## src/rtl/player_input_conditioner_pkg.sv

```systemverilog
// Shared button map for the player input path and the VGA game core.
package player_input_conditioner_pkg;

    // Bit position of each button inside one player's 4-bit group
    localparam int BTN_LEFT        = 0;
    localparam int BTN_RIGHT       = 1;
    localparam int BTN_UP          = 2;
    localparam int BTN_SHOT        = 3;
    localparam int BTNS_PER_PLAYER = 4;
    localparam int NUM_PLAYERS     = 2;

    // Total raw button lines; player p owns [4p+3:4p]
    localparam int NUM_BTNS = BTNS_PER_PLAYER * NUM_PLAYERS;

endpackage

```

## src/rtl/player_input_conditioner_debounce.sv

```systemverilog
// Single-button conditioner: two-flop synchroniser, persistence counter and
// accepted (stable) level. rise is a one-cycle pulse in the first cycle the
// accepted level reads 1.
module btn_debounce #(
    parameter int DEBOUNCE_CYCLES = 500000,
    parameter int CNT_W           = 19
) (
    input  logic clk50mhz,
    input  logic reset,
    input  logic btn_async,
    output logic stable,
    output logic rise
);

    localparam logic [CNT_W-1:0] CNT_LAST = CNT_W'(DEBOUNCE_CYCLES - 1);

    logic             sync0;
    logic             sync1;
    logic [CNT_W-1:0] cnt;
    logic             differ;
    logic             accept;

    assign differ = (sync1 != stable);
    assign accept = differ && (cnt == CNT_LAST);

    // Two-flop synchroniser for the asynchronous button level
    always_ff @(posedge clk50mhz) begin
        // NOTE: sequential state is always assigned with <= so every flop samples
        // the pre-edge value of its neighbours; = here would collapse the two
        // synchroniser stages into one.
        if (reset) begin
            // Reset to "pressed" so a button held through reset never looks like
            // a fresh press once the chain fills with real samples.
            sync0 <= 1'b1;
            sync1 <= 1'b1;
        end else begin
            sync0 <= btn_async;
            sync1 <= sync0;
        end
    end

    // Persistence counter and accepted level; the counter clears whenever the
    // synced level agrees, so only an unbroken run can reach CNT_LAST
    always_ff @(posedge clk50mhz) begin
        if (reset) begin
            cnt    <= '0;
            stable <= 1'b1;
            rise   <= 1'b0;
        end else begin
            rise <= accept & sync1;
            if (!differ) begin
                cnt <= '0;
            end else if (accept) begin
                stable <= sync1;
                cnt    <= '0;
            end else begin
                // Cannot pass CNT_LAST: reaching it while unequal always accepts
                cnt <= cnt + 1'b1;
            end
        end
    end

endmodule

```

## src/rtl/player_input_conditioner.sv

```systemverilog
// Front end of the VGA game core: debounces both players' buttons, resolves
// left+right conflicts and turns up/shot presses into one-frame requests.
module player_input_conditioner
    import player_input_conditioner_pkg::*;
#(
    parameter int DEBOUNCE_CYCLES = 500000,
    parameter int CNT_W           = 19
) (
    input  logic                   clk50mhz,
    input  logic                   reset,
    input  logic [NUM_BTNS-1:0]    btn_raw,
    input  logic                   frame_tick,
    output logic [NUM_PLAYERS-1:0] left_o,
    output logic [NUM_PLAYERS-1:0] right_o,
    output logic [NUM_PLAYERS-1:0] up_o,
    output logic [NUM_PLAYERS-1:0] shot_o,
    output logic [NUM_BTNS-1:0]    stable_o
);

    // Settle counter parks at SETTLE_LAST; outputs may load real values from
    // the edge on which it reaches SETTLE_LAST onwards.
    localparam logic [CNT_W-1:0] SETTLE_LAST = CNT_W'(DEBOUNCE_CYCLES + 4);
    localparam logic [CNT_W-1:0] SETTLE_OPEN = CNT_W'(DEBOUNCE_CYCLES + 3);

    logic [CNT_W-1:0]       settle_cnt;
    logic                   settle_open;
    logic [NUM_BTNS-1:0]    stable;
    logic [NUM_BTNS-1:0]    rise;
    logic [NUM_PLAYERS-1:0] left_n;
    logic [NUM_PLAYERS-1:0] right_n;
    logic [NUM_PLAYERS-1:0] up_rise;
    logic [NUM_PLAYERS-1:0] shot_rise;
    logic [NUM_PLAYERS-1:0] up_pend;
    logic [NUM_PLAYERS-1:0] shot_pend;

    assign settle_open = (settle_cnt >= SETTLE_OPEN);

    // Settle counter from reset release, saturating at SETTLE_LAST
    always_ff @(posedge clk50mhz) begin
        if (reset) begin
            settle_cnt <= '0;
        end else if (settle_cnt != SETTLE_LAST) begin
            settle_cnt <= settle_cnt + 1'b1;
        end
    end

    for (genvar b = 0; b < NUM_BTNS; b++) begin : g_btn
        btn_debounce #(
            .DEBOUNCE_CYCLES(DEBOUNCE_CYCLES),
            .CNT_W          (CNT_W)
        ) u_debounce (
            .clk50mhz (clk50mhz),
            .reset    (reset),
            .btn_async(btn_raw[b]),
            .stable   (stable[b]),
            .rise     (rise[b])
        );
    end

    for (genvar p = 0; p < NUM_PLAYERS; p++) begin : g_player
        localparam int BASE = p * BTNS_PER_PLAYER;

        // Opposing directions cancel: both held means no movement
        assign left_n[p]    = stable[BASE + BTN_LEFT]  & ~stable[BASE + BTN_RIGHT];
        assign right_n[p]   = stable[BASE + BTN_RIGHT] & ~stable[BASE + BTN_LEFT];
        assign up_rise[p]   = rise[BASE + BTN_UP];
        assign shot_rise[p] = rise[BASE + BTN_SHOT];

        // Movement buttons are consumed as levels; their press pulses are not needed
        logic unused_move_rise;
        assign unused_move_rise = rise[BASE + BTN_LEFT] ^ rise[BASE + BTN_RIGHT];
    end

    // Registered outputs, pending request flags and frame-aligned requests;
    // everything is held at 0 until the settle window closes
    always_ff @(posedge clk50mhz) begin
        if (reset || !settle_open) begin
            left_o    <= '0;
            right_o   <= '0;
            up_o      <= '0;
            shot_o    <= '0;
            stable_o  <= '0;
            up_pend   <= '0;
            shot_pend <= '0;
        end else begin
            left_o   <= left_n;
            right_o  <= right_n;
            stable_o <= stable;
            if (frame_tick) begin
                // A press landing on the tick itself joins the frame now starting
                up_o      <= up_pend | up_rise;
                shot_o    <= shot_pend | shot_rise;
                up_pend   <= '0;
                shot_pend <= '0;
            end else begin
                up_pend   <= up_pend | up_rise;
                shot_pend <= shot_pend | shot_rise;
            end
        end
    end

endmodule

```

## config.mk

```make
export PLATFORM = asap7
export DESIGN_NAME = player_input_conditioner
export DESIGN_NICKNAME = d
export VERILOG_FILES = /design/src/rtl/player_input_conditioner_pkg.sv /design/src/rtl/player_input_conditioner_debounce.sv /design/src/rtl/player_input_conditioner.sv
export SDC_FILE = /design/constraint.sdc
export NUM_CORES = 1
export LEC_CHECK = 0
export ABC_AREA = 1
export BUFFER_PORTS_ARGS = -buffer_cell BUFx2_ASAP7_75t_R
export CAP_MARGIN = 30
export CORE_ASPECT_RATIO = 0.8
export CORE_UTILIZATION = 30
export CORNER = BC
export DETAILED_ROUTE_END_ITERATION = 7
export PLACE_DENSITY = 0.57
export SYNTH_ARGS = -nofsm -noshare
export SYNTH_HDL_FRONTEND = slang
export SYNTH_SLANG_ARGS = --single-unit
```

## constraint.sdc

```tcl
# times in ps, capacitances in fF
create_clock -name clk50mhz -period 630 [get_ports clk50mhz]
set_clock_uncertainty 15 [all_clocks]
set_input_delay 31.5 -clock clk50mhz [delete_from_list [all_inputs] [get_ports clk50mhz]]
set_output_delay 31.5 -clock clk50mhz [all_outputs]
set_load 1 [all_outputs]
```

==> results.yml, run 1 <==
status:
  outcome: "finished, final reports clean"
yosys:
  synth_ff_type: "DFFHQNx1"
  syn-num-nets: 1209
  ys_ff_latch: 219
  synth_area_sq_um: 156
  async_flop_share: 0
  yosysTopAreaCell: "DFFHQNx1"
  netlist_instances: 1198
  yosysSeqAreaShare: 0.408
  yosysWarnings: 1
  syn_avg_cell_area_sq_um: 0.131
  synth_top_area_frac: 0.408
  ys_types: 35
  synth.area.top_cells: "DFFHQNx1, NAND2x1, NOR2x1"
timing:
  max_slew_margin: 0.506
  finalCritPeriodShare: 0.487
  rsz0062_at_grt: "false"
  tightest_slew_ps: 158
  slew_violations: 0
  max_freq_mhz: 3260
  fin_crit_ps: 307
  finalSetupViolations: 0
  timing.setup.tns_ps: 0
  hold_viol_final: 0
place:
  dp_hpwl_um: 1640
  port_buffers: 26
  gp_congestion: 0.536
die:
  die_h_um: 22.4
  dieWidth_um: 27.5
  num_rows: 75
  initial_core_util: 0.303
  fp.dieArea_sq_um: 617
  ios: 27
  core_sq_um: 516
setup_path:
  startpoint_type: "input pin"
  endpoint_kind: "flop"
  worstPathMaxFanout: 23
  worst_ep_arrival_time_ps: 339
  critPathKind: "input pin to flop"
  required_ps: 662
final_layout:
  seq_area_sq_um: 63.9
  multi_input_area_sq_um: 81.8
  antenna_cells: 0
  area_delta_synth_final_pct: 9.07
  layout-drive-gt1-share: 0.219
  fillers: 2339
  nets: 1267
route:
  wl_per_cell_um: 1.54
  routedLengthm2_um: 1110
  firstDrtPassIters: 3
  viasPerCell: 6.15
  vias: 8918
  drtIter0Drc: 143
  wl_m3_um: 986
  drt_wl_total_um: 2240
  wl_m4_um: 105
  ant_nets: 0
  drc: 0
power_and_ir_drop:
  powerDensity_nw_per_um2: 5780
  total_power_mw: 0.987
  ir_worst_vdd_mv: 1.92
  p_leak_nw: 102
clocking:
  clk_latency_ps: 62
  htreeDepth: 1
  cts.reportedPaths.clkPinSlew_ps: 14
  cts_setup_buffers: 0
  cts_max_path_buffers: 3
  cts_tree: "built"
  numCtsBuffers: 13
  cts_sinks: 219
  cts-root-buf: "BUFx8"
grt:
  grt.overflow.total: 0
  m3_usage: 0.0817
  grt_first_pass_wirelength_um: 3810
  use_m4: 0.0110
  grt_max_degree: 27
  grtUsageTotal: 0.0443
  grt_pass1_vias: 8497
  gr-max-usage-layer: "M2"
  grtUsagem2: 0.118
flow_run:
  maxCapViolCount: 0
worst_hold_path:
  hold_class: "input pin to flop"
cell type report:
class / count / share of cell area
multi-input cells: 755 / 0.480
clock buffers: 20 / 0.0325
clock inverters: 1 / 0.000427
inverters: 208 / 0.0543
repair buffers: 59 / 0.0269
flip-flops and latches: 219 / 0.374
well taps: 188 / 0.0321
cell families after synthesis:
| family | after synthesis | share of synthesized area |
|---|---|---|
| and+or+nand+nor | 599 | 0.403 |
| xor gates and xnor gates | 31 | 0.0319 |
| buffers and inverters | 224 | 0.0688 |
| DFF | 219 | 0.408 |
| AOI/OAI and AO/OA | 125 | 0.0884 |
Yosys cell counts (18+ instances only):
| cell | count |
|---|---|
| NOR3x1 | 18 |
| NOR2x2 | 19 |
| AO21x1 | 30 |
| XOR2x2 | 22 |
| OAI21x1 | 35 |
| OR4x1 | 24 |
| AND2x2 | 57 |
| DFFHQNx1 | 219 |
| AND3x1 | 104 |
| NAND3x1 | 30 |
| OR2x2 | 20 |
| AOI21x1 | 39 |
| AND3x4 | 21 |
| NAND2x1 | 130 |
| AND4x1 | 23 |
| INVx1 | 200 |
| NOR2x1 | 121 |
metrics by stage:
| step | hold WS (ps) | instances | util | worst slack [ps] | instance area (sq um) |
|---|---|---|---|---|---|
| after global placement | 15.7 | 1397 | 0.315 | 276 | 162 |
| final | 2.80 | 1450 | 0.331 | 323 | 171 |
| after detailed placement | 15.6 | 1400 | 0.316 | 273 | 163 |
| after floorplan | 15.4 | 1198 | - | 418 | 156 |
| after CTS | 0.388 | 1450 | 0.331 | 323 | 171 |
| after global routing | 0.681 | 1450 | 0.331 | 307 | 171 |
worst max-delay path, stage by stage:
cell	delay, ps
BUFx2	11
BUFx2	36
INVx1	86
BUFx3	41
AND2x2	20
INVx1	7
AOI21x1	40
INVx1	33
AOI21x1	15
per-layer routing:
layer | vias to the layer above | part of all wire
M1 | 3903 | -
M2 | 4782 | 0.50
M3 | 206 | 0.44
M4 | 27 | 0.047
M5 | 0 | 0.016
M6 | 0 | 0
M7 | - | 0
flip-flops by register name, indices dropped and copies added, names as in the netlist:
signal	count
right_o	2
left_o	2
up_o	2
g_btn.u_debounce.stable	8
stable_o	8
settle_cnt	19
shot_pend	2
up_pend	2
g_btn.u_debounce.sync0	8
shot_o	2
g_btn.u_debounce.rise	4
g_btn.u_debounce.cnt	152
g_btn.u_debounce.sync1	8
where the power goes:
part,total (mW),internal (mW),switching [mW]
combinational,0.0244,0.0112,0.0132
clock,0.434,0.249,0.186
sequential,0.528,0.526,0.00236
timing repair:
item                                    in CTS  in global routing
hold buffers                                29                  0
hold endpoints to repair                    22                  0
endpoints found under the setup margin       0                  0
gates resized for setup                      0                  0
path summary, 6_finish.rpt:
path | startpoint | endpoint | slack (ps) | cells past startpoint
setup / recovery | reset | g_btn[1].u_debounce.cnt[15] | 323 | 9
hold / removal | reset | settle_cnt[17] | 3 | 3
setup reg to reg | g_btn[1].u_debounce.cnt[0] | g_btn[1].u_debounce.cnt[15] | 393 | 7
hold reg to reg | g_btn[5].u_debounce.sync0 | g_btn[5].u_debounce.sync1 | 15 | 1
placed cells by master (no fill, tap or decap), drive strengths merged, types with 23 or more instances in the layout:
cell type / instances
NAND3: 38
AND3: 128
DFFHQN: 219
BUF: 79
AOI21: 39
NOR2: 140
AND2: 57
NAND2: 142
OR4: 24
XOR2: 23
AND4: 23
INV: 209
OAI21: 35
AO21: 30
(Power assumes the default switching activity.)
==> run 2, diff against run 1 <==
ABC_AREA = 0   (was 1)
clock period = 300 ps   (was 630 ps; I/O delays follow)
==> results.yml, run 2 <==
power_and_ir_drop:
  p_leak_nw: 88.4
  powerDensity_nw_per_um2: 13800
  ir_worst_vdd_mv: 4.90
yosys:
  synth_ff_type: "DFFHQNx1"
  async_flop_share: 0
  synth_most_common_cell: "DFFHQNx1"
  netlist_instances: 946
  ys_ff_latch: 219
  synth_top_area_frac: 0.483
  synth.area.top_cells: "DFFHQNx1, AND3x1, NAND2x1"
  synth_common_cells: "DFFHQNx1, AND3x1, NAND2x1, INVx1, OR4x1"
  syn_avg_cell_area_sq_um: 0.140
  ys_types: 29
  yosysSeqAreaShare: 0.483
  syn-num-nets: 957
  synth_area_sq_um: 132
  yosysTopAreaCell: "DFFHQNx1"
  yosysWarnings: 1
clocking:
  cts_tree: "built"
  cts_sinks: 219
  cts_max_path_buffers: 3
  clk_latency_ps: 64
  cts_hold_buffers: 50
  cts.reportedPaths.clkPinSlew_ps: 16
  htreeDepth: 1
  cts_setup_buffers: 0
  numCtsBuffers: 13
  cts-root-buf: "BUFx8"
  ctsResizeCount: 0
route:
  viasPerCell: 6.65
  vias: 7676
  drc: 0
  ant_nets: 0
  drtIter0Drc: 167
  drt_wl_total_um: 1910
  wl_per_cell_um: 1.65
  firstDrtPassIters: 2
final_layout:
  final_cell_mix: "DFFHQNx1, AND3x1, NAND2x1"
  antenna_cells: 0
  fillers: 1916
  layout_commonest_cell: "DFFHQNx1"
  multi_input_area_sq_um: 62.3
  largest_reg_flops: 152
  regMostFlops: "g_btn.u_debounce.cnt"
  area_delta_synth_final_pct: 9.42
  layout-drive-gt1-share: 0.249
  nets: 1020
  seq_area_sq_um: 63.9
  largest_registers: "g_btn.u_debounce.cnt (152), settle_cnt (19)"
grt:
  grt.overflow.total: 0
  grtUsageTotal: 0.0434
  grt_pass1_vias: 7120
  grt_first_pass_wirelength_um: 3200
  grt_max_degree: 27
setup_path:
  critPathKind: "flop to flop"
  endpoint_kind: "flop"
  startpoint_type: "flop"
  required_ps: 339
  r2r_cells: 5
  r2r_start: "settle_cnt[0]"
  worst_ep_arrival_time_ps: 296
  rrSetupSlack_ps: 43
  worstPathMaxFanout: 8
  r2r-end: "settle_cnt[15]"
timing:
  finalSetupViolations: 0
  max_freq_mhz: 3890
  finalCritPeriodShare: 0.857
  timing.setup.tns_ps: 0
  fin_crit_ps: 257
  hold_viol_final: 0
  max_slew_margin: 0.705
  slew_violations: 0
  setup_ws_ps: 42.8
  tightest_slew_ps: 94.3
  rsz0062_at_grt: "false"
die:
  core_sq_um: 436
  num_rows: 69
  dieWidth_um: 25.5
  ios: 27
  initial_core_util: 0.303
  die_h_um: 20.8
  fp.dieArea_sq_um: 529
flow_run:
  maxCapViolCount: 0
worst_hold_path:
  min_from: "frame_tick"
  hold_path_depth: 6
  hold_class: "input pin to flop"
  min_to: "up_o[0]"
status:
  outcome: "finished, final reports clean"
place:
  place_ws_ps: 40.9
  port_buffers: 26
  dp_hpwl_um: 1320
  gp_congestion: 0.521
-- run 2: cell types whose count changed after synthesis, moves of 21 or more --
cell     delta
NOR2x1    -109
OR3x1      +52
OR4x1      +38
AOI21x1    -34
AND3x4     -21
AND2x2     -24
OR2x2      +31
AND3x1     +37
NAND3x1    -29
OR5x1      +24
INVx1     -131
-- run 2: worst max-delay path by stage --
stage / startpoint / slack [ps] / endpoint
final: settle_cnt[0] / 43 / settle_cnt[15]
after global routing: g_btn[1].u_debounce.cnt[0] / 37 / g_btn[1].u_debounce.cnt[16]
after CTS: settle_cnt[0] / 45 / settle_cnt[15]
after global placement: settle_cnt[1] / 43 / settle_cnt[15]
after detailed placement: settle_cnt[1] / 41 / settle_cnt[15]
after floorplan: settle_cnt[1] / 49 / settle_cnt[15]
-- run 2: per-layer routing --
| metal | wire [um] | global-route usage | up-vias |
|---|---|---|---|
| M7 | 0 | 0 | - |
| M6 | 0 | 0 | 0 |
| M3 | 816 | 0.0770 | 159 |
| M4 | 84 | 0.00983 | 32 |
| M5 | 35 | 0.00697 | 0 |
| M1 | - | - | 3355 |
| M2 | 971 | 0.119 | 4130 |
-- run 2: per-stage QoR --
stage          power, mW  cells  cell area [sq um]  utilization  hold slack [ps]
5_1_grt             2.04   1154                145        0.332             3.64
6_report            2.00   1154                145        0.332             3.20
4_1_cts             2.02   1154                145        0.332             2.16
2_1_floorplan       1.18    946                132            -             4.55
3_3_place_gp        1.18   1082                136        0.311             15.7
3_5_place_dp        1.18   1082                136        0.311             15.7
-- run 2: power by group --
group	internal, mW	total (mW)	switching, mW
combinational	0.0263	0.0474	0.0211
sequential	1.10	1.11	0.00688
clock	0.436	0.841	0.404
total	1.57	2.00	0.432
-- run 2: kinds of logic after synthesis --
| logic type | Yosys count | share of synthesized area |
|---|---|---|
| compound gates | 61 | 0.0533 |
| xor+xnor | 50 | 0.0607 |
| buf+inv | 102 | 0.0446 |
| flops | 219 | 0.483 |
| simple gates | 514 | 0.358 |
-- run 2: critical path, cell delays in order (launching register included) --
cell	delay, ps
DFFHQNx1	52
OR5x1	45
OR5x1	54
OR4x1	38
XOR2x2	27
AND2x2	14
-- run 2: area by class of cell --
class | instances | share of cell area
clock buffer | 16 | 0.0310
timing repair buffer | 81 | 0.0414
clock inverter | 6 | 0.00575
multi-input combinational | 625 | 0.431
inverter | 69 | 0.0209
sequential | 219 | 0.442
tap | 138 | 0.0278
==> run 3, diff against run 2 <==
BUFFER_PORTS_ARGS = not set   (was -buffer_cell BUFx2_ASAP7_75t_R)
DONT_BUFFER_PORTS = 1   (was not set)
PLACE_DENSITY = 0.56   (was 0.57)
SETUP_SLACK_MARGIN = 30.0   (was not set)
clock period = 240 ps   (was 300 ps; I/O delays follow)
==> results.yml, run 3 (synthesized netlist as in run 2, its figures left out) <==
clocking:
  cts-root-buf: "BUFx8"
  cts_tree: "built"
  cts_max_path_buffers: 3
  numCtsBuffers: 13
  clk_latency_ps: 62
  cts.reportedPaths.clkPinSlew_ps: 14
  cts_sinks: 219
  htreeDepth: 1
timing:
  fin_crit_ps: 220
  max_freq_mhz: 4550
  tightest_slew_ps: 89.2
  finalSetupViolations: 0
  slew_violations: 0
  finalCritPeriodShare: 0.916
  rsz0062_at_grt: "true"
  max_slew_margin: 0.721
  timing.setup.tns_ps: 0
  hold_viol_final: 0
  fin_hold_ws_ps: 8.32
setup_path:
  critPathKind: "flop to flop"
  startpoint_type: "flop"
  worstPathCellList: "OR5x1 -> OR4x1 -> OR5x1 -> AND3x2 -> BUFx3 -> AND2x4"
  critical_path_buf_inv_count: 1
  endpoint_kind: "flop"
  cp_common_cell: "OR5x1"
  r2r-end: "g_btn[1].u_debounce.cnt[0]"
  r2r_cells: 6
  path_delay_family: "simple AND/OR/NAND/NOR gates"
  cpMaxStageDelayCell: "OR5x1"
  required_ps: 280
  worst_ep_arrival_time_ps: 259
  rrSetupSlack_ps: 20
  r2r_start: "g_btn[1].u_debounce.cnt[3]"
  max_stage_delay_ps: 42
  worstPathMaxFanout: 9
final_layout:
  largest_reg_flops: 152
  area_delta_synth_final_pct: 17.6
  nets: 1122
  largest_registers: "g_btn.u_debounce.cnt (152), settle_cnt (19)"
  multi_input_area_sq_um: 63.7
  layout-drive-gt1-share: 0.330
  seq_area_sq_um: 63.9
  final_cell_mix: "DFFHQNx1, AND3x1, NAND2x1"
  layout_commonest_cell: "DFFHQNx1"
  antenna_cells: 0
  fillers: 1940
  regMostFlops: "g_btn.u_debounce.cnt"
  instances_no_fill: 1255
power_and_ir_drop:
  power_switching_mw: 0.512
  p_int_mw: 2.00
  p_clk_frac: 0.419
  p_sw_frac: 0.204
  p_leak_nw: 108
  power_frac_comb: 0.030
  p_seq_frac: 0.551
  powerDensity_nw_per_um2: 16200
  ir_worst_vdd_mv: 5.54
route:
  vias: 8339
  firstDrtPassIters: 4
  viasPerCell: 6.64
  drtIter0Drc: 185
  ant_nets: 0
  drc: 0
  drt_wl_total_um: 2110
  wl_per_cell_um: 1.68
flow_run:
  maxCapViolCount: 0
die:
  initial_core_util: 0.303
  dieWidth_um: 25.5
  ios: 27
  fp.dieArea_sq_um: 529
  core_sq_um: 436
  num_rows: 69
  die_h_um: 20.8
place:
  gp_congestion: 0.543
  port_buffers: 0
  dpl.cell_count: 1116
  dp_hpwl_um: 1390
worst_hold_path:
  hold_class: "input pin to flop"
  min_from: "reset"
  min_to: "g_btn[7].u_debounce.rise"
  hold_path_depth: 5
grt:
  grt.overflow.total: 0
  grt_pass1_vias: 7609
  grt_first_pass_wirelength_um: 3440
  grtUsageTotal: 0.0474
  grt_max_degree: 26
status:
  outcome: "finished, final reports clean"
run 3: cell types whose count changed in the layout (fill, tap and decap cells not counted), moves of 3 or more:
cell | before | now
OR3x2 | 0 | 3
AND2x4 | 7 | 20
OR4x1 | 62 | 58
BUFx4f | 0 | 3
BUFx2 | 77 | 62
OR4x2 | 0 | 4
DFFHQNx1 | 219 | 216
BUFx6f | 0 | 12
DFFHQNx2 | 0 | 3
AND2x2 | 33 | 23
BUFx3 | 5 | 107
OR3x1 | 56 | 53
run 3: cell type report:
class                   instances  area share
flip-flops and latches        219       0.411
clock buffers                  20      0.0323
well taps                     138      0.0259
multi-input cells             628       0.410
clock inverters                 1    0.000469
repair buffers                180       0.100
inverters                      69      0.0194
run 3: what timing repair did:
item                                    4_1_cts  5_1_grt
gates resized for setup                      19       16
gates cloned                                  6        1
endpoints found under the setup margin       99       85
pin swaps                                    45       25
endpoints found under the hold margin       104        0
hold buffers                                 59        0
setup buffers                                29       23
run 3: power by group through the flow:
stage | logic, mW | registers, mW | clock network [mW]
CTS | 0.0734 | 1.39 | 1.07
detailed placement | 0.0444 | 1.43 | 0
global route | 0.0784 | 1.39 | 1.11
finish | 0.0743 | 1.39 | 1.05
floorplan | 0.0403 | 1.44 | 0
global placement | 0.0443 | 1.43 | 0
run 3: per-layer routing:
metal	part of all wire	wire length (um)	GRT usage	vias up
M7	0	0	0	-
M6	0	0	0	0
M5	0.018	38	0.00735	0
M4	0.053	111	0.0114	29
M3	0.44	935	0.0863	242
M2	0.49	1030	0.127	4507
M1	-	-	-	3561
run 3: worst max-delay path by stage:
| stage | startpoint | end | slack, ps | depth (start not counted) |
|---|---|---|---|---|
| detailed placement | g_btn[1].u_debounce.cnt[4] | g_btn[1].u_debounce.cnt[16] | 8 | 5 |
| global route | g_btn[1].u_debounce.cnt[0] | g_btn[1].u_debounce.cnt[16] | 16 | 5 |
| finish | g_btn[1].u_debounce.cnt[3] | g_btn[1].u_debounce.cnt[0] | 20 | 6 |
| floorplan | g_btn[1].u_debounce.cnt[0] | g_btn[1].u_debounce.cnt[16] | -3 | 6 |
| CTS | g_btn[1].u_debounce.cnt[0] | g_btn[1].u_debounce.cnt[16] | 14 | 5 |
| global placement | g_btn[1].u_debounce.cnt[4] | g_btn[1].u_debounce.cnt[16] | 9 | 5 |
run 3: metrics by stage:
step | area [sq um] | power (mW) | setup WS (ps) | utilization
6_report | 155 | 2.52 | 20.3 | 0.357
5_1_grt | 155 | 2.58 | 15.6 | 0.357
4_1_cts | 153 | 2.54 | 13.9 | 0.351
3_5_place_dp | 140 | 1.48 | 7.73 | 0.321
3_3_place_gp | 140 | 1.48 | 8.91 | 0.321
2_1_floorplan | 133 | 1.48 | -2.69 | -
run 3: worst min-delay path: stages:
cell and delay [ps]:
BUFx2 10, BUFx2 11, BUFx2 30, OR4x1 20, INVx1 5
